`config.mk`:
```
export PLATFORM = ihp-sg13g2
export DESIGN_NAME = note_sequencer_flat
export DESIGN_NICKNAME = d
export VERILOG_FILES = /design/src/rtl/note_sequencer_if.sv /design/src/rtl/note_sequencer.sv /design/src/flat_wrapper.sv
export SDC_FILE = /design/constraint.sdc
export NUM_CORES = 1
export LEC_CHECK = 0
export ABC_CLOCK_PERIOD_IN_PS = 3370
export BUFFER_PORTS_ARGS = -buffer_cell sg13g2_buf_2
export CAP_MARGIN = 20
export CORE_AREA = 18 18 153 156
export DETAILED_ROUTE_END_ITERATION = 7
export DIE_AREA = 0 0 171 174
export HOLD_SLACK_MARGIN = 0.06
export PLACE_DENSITY_LB_ADDON = 0.08
export SLEW_MARGIN = 40
export SYNTH_ARGS = -nofsm -noshare
export SYNTH_HDL_FRONTEND = slang
export SYNTH_SLANG_ARGS = --single-unit
```
`constraint.sdc`:
```
create_clock -name Clock -period 3.37 [get_ports Clock]
set_clock_uncertainty 0.1 [all_clocks]
set_input_delay 0.674 -clock Clock [delete_from_list [all_inputs] [get_ports Clock]]
set_output_delay 0.674 -clock Clock [all_outputs]
set_load 0.05 [all_outputs]
```
`src/rtl/note_sequencer_if.sv`:
```
// Note-table read port: the sequencer requests an address and the table answers
// with a one-cycle acknowledge carrying the 16-bit note word.
interface note_sequencer_if #(
  parameter int ADDR_W = 8
);
  logic              NoteReq;
  logic [ADDR_W-1:0] NoteAddr;
  logic              NoteAck;
  logic [15:0]       NoteData;

  modport master (output NoteReq, NoteAddr, input NoteAck, NoteData);
  modport slave  (input NoteReq, NoteAddr, output NoteAck, NoteData);
endinterface

```
`src/rtl/note_sequencer.sv`:
```
// Walks a note table from address 0, loading each note's divider limit into a tone
// generator for duration*TICK_DIV cycles, followed by an optional silent gap.
module note_sequencer #(
  parameter int TICK_DIV  = 50000,
  parameter int GAP_TICKS = 2,
  parameter int ADDR_W    = 8
) (
  input  logic               Clock,
  input  logic               Reset,
  input  logic               Start,
  input  logic               Stop,
  note_sequencer_if.master   Note,
  output logic [10:0]        ToneLimit,
  output logic               ToneLoad,
  output logic               ToneEnable,
  output logic               Playing,
  output logic               Done
);

  localparam int PRE_W = (TICK_DIV > 1) ? $clog2(TICK_DIV) : 1;
  localparam logic [PRE_W-1:0]  PRE_LAST  = PRE_W'(TICK_DIV - 1);
  localparam logic [4:0]        GAP_LAST  = (GAP_TICKS > 0) ? 5'(GAP_TICKS - 1) : 5'd0;
  localparam logic [ADDR_W-1:0] LAST_ADDR = '1;

  typedef enum logic [2:0] {IDLE, FETCH, LOAD, PLAY, GAP} stateType;

  stateType         state;
  logic [PRE_W-1:0] prescale;
  logic [4:0]       tickCount;
  logic [4:0]       noteDur;
  logic             tickDone;
  logic             noteLast;
  logic             gapLast;
  logic             noteOver;

  // noteOver marks the last cycle of a note including its gap (if any).
  always_comb begin
    tickDone = (prescale == PRE_LAST);
    noteLast = tickDone && (tickCount == noteDur - 5'd1);
    gapLast  = tickDone && (tickCount == GAP_LAST);
    noteOver = ((state == LOAD || state == PLAY) && noteLast && (GAP_TICKS == 0)) ||
               ((state == GAP) && gapLast);
  end

  always_ff @(posedge Clock) begin
    if (Reset) begin
      state         <= IDLE;
      prescale      <= '0;
      tickCount     <= '0;
      noteDur       <= '0;
      Note.NoteReq  <= 1'b0;
      Note.NoteAddr <= '0;
      ToneLimit     <= '0;
      ToneLoad      <= 1'b0;
      ToneEnable    <= 1'b0;
      Playing       <= 1'b0;
      Done          <= 1'b0;
    end else begin
      ToneLoad <= 1'b0;
      Done     <= 1'b0;
      if (Stop) begin
        state        <= IDLE;
        Note.NoteReq <= 1'b0;
        ToneEnable   <= 1'b0;
        Playing      <= 1'b0;
      end else begin
        case (state)
          IDLE: begin
            if (Start) begin
              state         <= FETCH;
              Note.NoteAddr <= '0;
              Note.NoteReq  <= 1'b1;
              Playing       <= 1'b1;
            end
          end
          FETCH: begin
            if (Note.NoteAck) begin
              Note.NoteReq <= 1'b0;
              if (Note.NoteData[15:11] == 5'd0) begin
                state   <= IDLE;
                Done    <= 1'b1;
                Playing <= 1'b0;
              end else begin
                state      <= LOAD;
                noteDur    <= Note.NoteData[15:11];
                ToneLimit  <= Note.NoteData[10:0];
                ToneLoad   <= 1'b1;
                ToneEnable <= |Note.NoteData[10:0];
                prescale   <= '0;
                tickCount  <= '0;
              end
            end
          end
          LOAD, PLAY: begin
            state <= PLAY;
            if (tickDone) begin
              prescale  <= '0;
              tickCount <= tickCount + 5'd1;
            end else begin
              prescale <= prescale + 1'b1;
            end
            if (noteLast) begin
              ToneEnable <= 1'b0;
              prescale   <= '0;
              tickCount  <= '0;
              if (GAP_TICKS > 0) state <= GAP;
            end
          end
          GAP: begin
            if (tickDone) begin
              prescale  <= '0;
              tickCount <= tickCount + 5'd1;
            end else begin
              prescale <= prescale + 1'b1;
            end
          end
          default: state <= IDLE;
        endcase

        // The last table entry ends the song instead of wrapping to address 0.
        if (noteOver) begin
          if (Note.NoteAddr == LAST_ADDR) begin
            state   <= IDLE;
            Done    <= 1'b1;
            Playing <= 1'b0;
          end else begin
            state         <= FETCH;
            Note.NoteAddr <= Note.NoteAddr + 1'b1;
            Note.NoteReq  <= 1'b1;
          end
        end
      end
    end
  end

endmodule

```
`src/flat_wrapper.sv`:
```
// flat-port wrapper written by rule: the top's interface ports become plain ports
module note_sequencer_flat 
#(
  parameter int TICK_DIV  = 50000,
  parameter int GAP_TICKS = 2,
  parameter int ADDR_W    = 8
)
  (Clock, Reset, Start, Stop, ToneLimit, ToneLoad, ToneEnable, Playing, Done, Note_NoteReq, Note_NoteAddr, Note_NoteAck, Note_NoteData);
  note_sequencer_if #(.ADDR_W(ADDR_W)) Note_i ();
  input  logic Clock;
  input  logic Reset;
  input  logic Start;
  input  logic Stop;
  output logic [10:0] ToneLimit;
  output logic ToneLoad;
  output logic ToneEnable;
  output logic Playing;
  output logic Done;
  output wire logic [$bits(Note_i.NoteReq)-1:0] Note_NoteReq;
  output wire logic [$bits(Note_i.NoteAddr)-1:0] Note_NoteAddr;
  input wire logic [$bits(Note_i.NoteAck)-1:0] Note_NoteAck;
  input wire logic [$bits(Note_i.NoteData)-1:0] Note_NoteData;
  assign Note_NoteReq = Note_i.NoteReq;
  assign Note_NoteAddr = Note_i.NoteAddr;
  assign Note_i.NoteAck = Note_NoteAck;
  assign Note_i.NoteData = Note_NoteData;
  note_sequencer #(.TICK_DIV(TICK_DIV), .GAP_TICKS(GAP_TICKS), .ADDR_W(ADDR_W)) u_core (.Clock(Clock), .Reset(Reset), .Start(Start), .Stop(Stop), .Note(Note_i), .ToneLimit(ToneLimit), .ToneLoad(ToneLoad), .ToneEnable(ToneEnable), .Playing(Playing), .Done(Done));
endmodule
```
==> key figures, run 1 <==
Outcome
  – Status: finished clean

Clocking
  – Setup Fix Bufs, Post-CTS: 0
  – CTS tree: built
  – Hold-fix buffers, CTS: 0
  – Inserted Clock Buffers: 9
  – Max clock buf depth: 2
  – Skew-Pair Late Insertion Delay: ~0.25 ns
  – Worst-path clk slew: 0.05 ns
  – H-tree depth: 3
  – CTS root buffer: buf_4
  – Clock sinks: 53
  – CTS-repair resized insts: 0

Worst setup path
  – CP max FO: 8
  – Worst setup SP type: input pin
  – Worst Path Class, Setup: input pin to register
  – Reg-to-reg slack, setup: 1.66 ns
  – Cell Chain, Critical Path: buf_2 -> or2_1 -> or4_1 -> a22oi_1 -> buf_1 -> nor2_1 -> a21o_1 -> a21oi_1
  – Slowest CP cell: a22oi_1
  – Slowest stage delay, CP: roughly 0.30 ns
  – CP required: 3.39 ns
  – Setup crit end kind: register
  – Worst Path Arrival: approximately 1.9 ns

Placement
  – Placer's final routability congestion estimate: between 0.4 and 0.5
  – Placement Cell Area: roughly 6000 um^2
  – Port Buffers: 44
  – Hpwl dp: 8.204 mm
  – Placed instance count: around 450

Yosys
  – Synthesized instance count: 350
  – Ys Warns: 1
  – Mapped Avg Cell Area: roughly 15 um^2
  – Seq/Total Area, Yosys: 48.39%
  – Netlist Area Pre-Place: 5365 um^2
  – Top cells by area, synth: dfrbpq_1 48%, nand2_1 6.8%, xnor2_1 6.0%, a21oi_1 5.4%, nor2_1 5.0%
  – Synth cell types: 32
  – Primary FF master, synth: dfrbpq_1
  – Synth area leader: dfrbpq_1
  – Flops & latches, synth: between 50 and 60
  – Post-synth top area share: 48.39%

Floorplan
  – Die ar.: between 20000 and 30000 um^2
  – Overall die height: roughly 170 um
  – Ports: 45
  – Tapcells: 0
  – Core Area: approximately 18000 um^2
  – Die W: roughly 170 um
  – Starting Density: 29.34%
  – Num rows: 36

Route
  – Drt drc: 0
  – Drt initial violations: between 100 and 150
  – WL final: about 10 mm
  – Top Metal Used: Metal4
  – Via-per-instance ratio: 5.545
  – Metal4 wire length: ~26 um
  – Routed wl Metal3: ~5 mm
  – WL per Instance: roughly 23 um
  – Vias: 2534
  – ANT nets after route: 0
  – Pre-antenna DRT Iters: 4
  – WL Metal2: between 5 and 6 mm

Timing
  – # setup viols final: 0
  – Final period utilization: 55.96%
  – Post-layout min period: roughly 1.9 ns
  – Slew Viols, Final: 0
  – Hold Fails Final Rpt: 0
  – Sum Neg Setup Slack: 0 ns
  – Worst slew margin relative to its limit: a little over four fifths
  – F_max: ~0.53 GHz
  – Worst slew pin tran: roughly 0.42 ns
  – Unrepaired setup endpoints after global routing: no
  – Pins over their fanout limit: 0

Layout
  – Proportion of layout cells with a drive suffix above 1: between 10% and 20%
  – Ant diodes: 0
  – Area delta synth->final: 16.84%
  – Post-route design area: 6269 um^2
  – # fillers: between 1000 and 1500
  – NumNets Final: approximately 480
  – Fin cells: around 460

Global routing
  – Grt ovf: 0
  – Initial antenna violation count: 0
  – First-pass GRT wire length: approximately 17 mm
  – Pin count of the biggest net entering global routing: 9
  – Overall global routing resource usage: 4.987%
  – Vias in the first global route: 2670

Pwr
  – Pwr Density: around 190 nW/um^2
  – Worst vdd ir: about 1000 uV
  – Leak: roughly 0.76 uW

Flow run
  – Max-Cap Viols: 0

Worst hold path
  – HP Class: register to register
[worst max-delay path, delay by kind of cell]
| family | cells | cell delay, ns |
|---|---|---|
| and+or+nand+nor | 3 | 0.43 |
| buffers and inverters | 2 | 0.30 |
| AOI/OAI and AO/OA | 3 | 0.49 |
[report_power, final]
group          internal [uW]  total [uW]  switching (uW)
Clock                    101         247             145
Combinational           17.7        56.6            38.8
Sequential               854         857            2.87
Total                    973        1160             187
[kinds of logic after synthesis]
kind of cell | synth area share, %
compound gates | 10.72
other cells | 0.1353
xor+xnor | 6.223
flops | 48.39
buf+inv | 3.957
simple gates | 30.57
[metrics by stage]
stage / setup slack [ns] / total power (uW) / hold slack (ns) / util, %
after floorplan: 1.604 / 903.9 / 0.1873 / -
after global placement: 1.213 / 926.9 / 0.1881 / 33.47
after detailed placement: 1.212 / 926.6 / 0.1924 / 33.47
after CTS: 1.479 / 1175 / 0.2070 / 34.28
after global routing: 1.346 / 1205 / 0.2231 / 34.28
final: 1.484 / 1160 / 0.2019 / 34.28
[state kept, by name (all words and copies together) (netlist names), 3 cells and up]
signal,count
u_core.prescale,16
u_core.ToneLimit,11
u_core.tickCount,5
u_core.state,3
u_core.noteDur,5
u_core.Note.NoteAddr,8
[synthesized netlist by cell type (2+ instances only)]
library cell / count
nand3b_1: 3
nand2b_1: 8
inv_1: 18
dfrbpq_1: 53
nand2_1: 50
nor2b_1: 8
buf_1: 10
and3_1: 2
or3_1: 5
nand4_1: 7
xnor2_1: 22
o21ai_1: 16
and2_1: 8
nor4_2: 2
a21o_1: 5
or2_1: 7
a21oi_1: 32
a22oi_1: 3
nor3_1: 14
nor2_1: 37
buf_2: 3
a221oi_1: 3
nor4_1: 10
nand3_1: 11
and4_1: 6
[worst paths after layout]
path                                                       start                                to  depth (start not counted)
worst max-delay path                           Note_NoteData[12]   u_core.prescale[9]$_SDFFE_PP0P_                          8
worst min-delay path            u_core.ToneLimit[3]$_SDFFE_PP0P_  u_core.ToneLimit[3]$_SDFFE_PP0P_                          2
worst max register to register      u_core.state[2]$_SDFFE_PP0P_  u_core.prescale[15]$_SDFFE_PP0P_                          8
worst min register to register  u_core.ToneLimit[3]$_SDFFE_PP0P_  u_core.ToneLimit[3]$_SDFFE_PP0P_                          2
[cell usage in the layout (no fill, tap or decap), types with 3 or more instances in the layout]
| cell | count |
|---|---|
| nand2_1 | 50 |
| nor2b_1 | 8 |
| tiehi | 53 |
| a21oi_1 | 32 |
| or2_1 | 7 |
| buf_2 | 44 |
| dfrbpq_1 | 53 |
| a22oi_1 | 3 |
| a221oi_1 | 3 |
| and2_1 | 8 |
| nor2_1 | 37 |
| nand2b_1 | 8 |
| inv_1 | 21 |
| buf_4 | 9 |
| buf_1 | 13 |
| o21ai_1 | 16 |
| a21o_1 | 5 |
| nand3b_1 | 3 |
| nor4_1 | 10 |
| nand3_1 | 11 |
| or3_1 | 5 |
| xnor2_1 | 22 |
| and4_1 | 6 |
| nand4_1 | 7 |
| nor3_1 | 14 |
[metal layers]
layer   global-route usage, %  up-vias
Metal1                      -     1393
Metal5                      0        -
Metal4                      0        0
Metal2                  11.72     1136
Metal3                  8.512        5
[layout make-up]
cell class	count	area, um^2	area share, %
repair buffers	57	493.5	7.873
inverters	18	97.98	1.563
multi-input cells	264	2549	40.67
clock buffers	9	130.6	2.084
clock inverters	3	16.33	0.2605
tie cells	53	384.7	6.136
flip-flops and latches	53	2596	41.42
Note: power is estimated with default switching activity, not from simulation.
==> run 2: changes to the inputs <==
--- a/config.mk
+++ b/config.mk
@@ -5,7 +5,7 @@
 export SDC_FILE = /design/constraint.sdc
 export NUM_CORES = 1
 export LEC_CHECK = 0
-export ABC_CLOCK_PERIOD_IN_PS = 3370
+export ABC_CLOCK_PERIOD_IN_PS = 1550
 export BUFFER_PORTS_ARGS = -buffer_cell sg13g2_buf_2
 export CAP_MARGIN = 20
 export CORE_AREA = 18 18 153 156
==> constraint.sdc (replaced) <==
create_clock -name Clock -period 1.55 [get_ports Clock]
set_clock_uncertainty 0.1 [all_clocks]
set_input_delay 0.31 -clock Clock [delete_from_list [all_inputs] [get_ports Clock]]
set_output_delay 0.31 -clock Clock [all_outputs]
set_load 0.05 [all_outputs]
==> key figures, run 2 (synthesis results as in run 1) <==
Global routing
  – Overall global routing resource usage: around 5.1%
  – Vias in the first global route: 2754
  – Pin count of the biggest net entering global routing: 9
  – Grt ovf: 0
  – Initial antenna violation count: 0
  – First-pass GRT wire length: between 15 and 20 mm

Worst setup path
  – CP max FO: 7
  – Cell Chain, Critical Path: and4_1 -> and4_2 -> and4_1 -> a21o_1 -> and4_1
  – Setup crit end kind: register
  – Worst Path Arrival: 1.49 ns
  – Crit path buf inv count: 0
  – Worst setup SP type: register
  – CP required: 1.57 ns
  – Worst Path Class, Setup: register to register
  – Slowest CP cell: and4_1
  – Most frequent cell on the critical path: and4_1
  – Critical path's top delay family: simple AND/OR/NAND/NOR gates
  – Slowest stage delay, CP: around 0.27 ns

Floorplan
  – Die W: 171 um
  – Tapcells: 0
  – Overall die height: about 170 um
  – Core Area: 18290 um^2
  – Ports: 45
  – Num rows: 36
  – Die ar.: ~30000 um^2
  – Starting Density: slightly below 30%

Timing
  – Pins over their fanout limit: 0
  – # setup viols final: 0
  – Hold Fails Final Rpt: 0
  – F_max: slightly below 0.7 GHz
  – Final period utilization: a little over nine tenths
  – Post-layout min period: 1.471 ns
  – Final hold slack: roughly 0.15 ns
  – Worst slew pin tran: ~0.24 ns
  – Slew Viols, Final: 0
  – Worst slew margin relative to its limit: between 90% and 100%

Pwr
  – P_sw: slightly above 400 uW
  – Worst vdd ir: approximately 16000 uV
  – Power share of the clock group: a little over a fifth
  – Internal power: 2124 uW
  – Switching Share: approximately 16%
  – Sequential power share: between 70% and 80%
  – Comb power frac: 5.3%
  – Pwr Density: between 300 and 400 nW/um^2
  – Tot Pwr: 2527 uW
  – Leak: ~0.74 uW

Outcome
  – Status: finished clean

Placement
  – Placed instance count: between 400 and 500
  – Hpwl dp: 8.534 mm
  – Placer's final routability congestion estimate: between 0.4 and 0.5
  – Port Buffers: between 40 and 50

Worst hold path
  – HP Class: input pin to register

Clocking
  – Max clock buf depth: 2
  – CTS tree: built
  – H-tree depth: 3
  – Hold-fix buffers, CTS: 0
  – Worst-path clk slew: ~0.050 ns
  – CTS root buffer: buf_4
  – Skew-Pair Late Insertion Delay: between 0.2 and 0.25 ns
  – Clock sinks: 53
  – Inserted Clock Buffers: 9

Layout
  – Proportion of layout cells with a drive suffix above 1: 14.11%
  – Ant diodes: 0
  – # fillers: around 1200
  – Register area: around 2600 um^2
  – Area of the multi-input gates: around 2600 um^2
  – Area delta synth->final: 22.18%
  – NumNets Final: between 500 and 600
  – Largest reg by FF count: u_core.prescale
  – Commonest non-fill, non-tap cells in the layout: 53 x dfrbpq_1, 53 x tiehi, 50 x nand2_1, 50 x buf_2, 37 x nor2_1
  – Largest register FFs: 16
  – Fin cells: approximately 500
  – Top flop regs: u_core.prescale x16, u_core.ToneLimit x11, u_core.Note.NoteAddr x8

Route
  – Pre-antenna DRT Iters: 4
  – WL final: 10.81 mm
  – ANT nets after route: 0
  – Via-per-instance ratio: about 5.4
  – WL per Instance: ~22 um
  – Drt drc: 0
  – Drt initial violations: between 100 and 150
  – Vias: between 2000 and 3000

Flow run
  – Max-Cap Viols: 0
[run 2: power groups by stage]
stage / sequential, uW / clock, uW / combinational (uW)
5_1_grt: 1860 / 622 / 152
3_5_place_dp: 1890 / 0 / 135
2_1_floorplan: 1900 / 0 / 61.7
6_report: 1860 / 530 / 135
4_1_cts: 1860 / 569 / 135
3_3_place_gp: 1890 / 0 / 135
[run 2: area by class of cell]
type | instances | area share [%]
sequential | 53 | 39.61
multi-input combinational | 264 | 39.08
timing repair buffer | 89 | 11.71
tie | 53 | 5.868
clock buffer | 9 | 1.993
inverter | 18 | 1.495
clock inverter | 3 | 0.2491
[run 2: tightest hold or removal path, stage by stage]
cell and delay (ns):
buf_2 0.06, nand2_1 0.03, a21oi_1 0.05
[run 2: metal layers]
layer	GRT usage (%)	wire length [um]
Metal2	12.15	5687
Metal3	8.394	4962
Metal4	0	159
Metal5	0	0
[run 2: metrics by stage]
step	TNS [ns]	utilization, %	setup slack [ns]	instance area [um^2]
5_1_grt	-0.006419	35.84	-0.006419	6555
4_1_cts	0	35.54	0.03309	6499
6_report	0	35.84	0.07933	6555
3_3_place_gp	-0.2732	34.73	-0.04707	6352
3_5_place_dp	-0.2448	34.73	-0.04254	6352
2_1_floorplan	0	-	0.1484	5743
[run 2: final timing paths]
kind                               startpoint                                    to  slack (ns)  depth (start not counted)
max           u_core.prescale[2]$_SDFFE_PP0P_  u_core.Note.NoteAddr[1]$_SDFFE_PP0N_        0.08                          5
min                          Note_NoteData[7]      u_core.ToneLimit[7]$_SDFFE_PP0P_        0.15                          3
max reg2reg   u_core.prescale[2]$_SDFFE_PP0P_  u_core.Note.NoteAddr[1]$_SDFFE_PP0N_        0.08                          5
min reg2reg  u_core.ToneLimit[6]$_SDFFE_PP0P_      u_core.ToneLimit[6]$_SDFFE_PP0P_        0.20                          2
[run 2: what timing repair did]
action,4_1_cts,5_1_grt
endpoints found under the setup margin,0,4
gates resized for setup,0,2
setup buffers,0,6
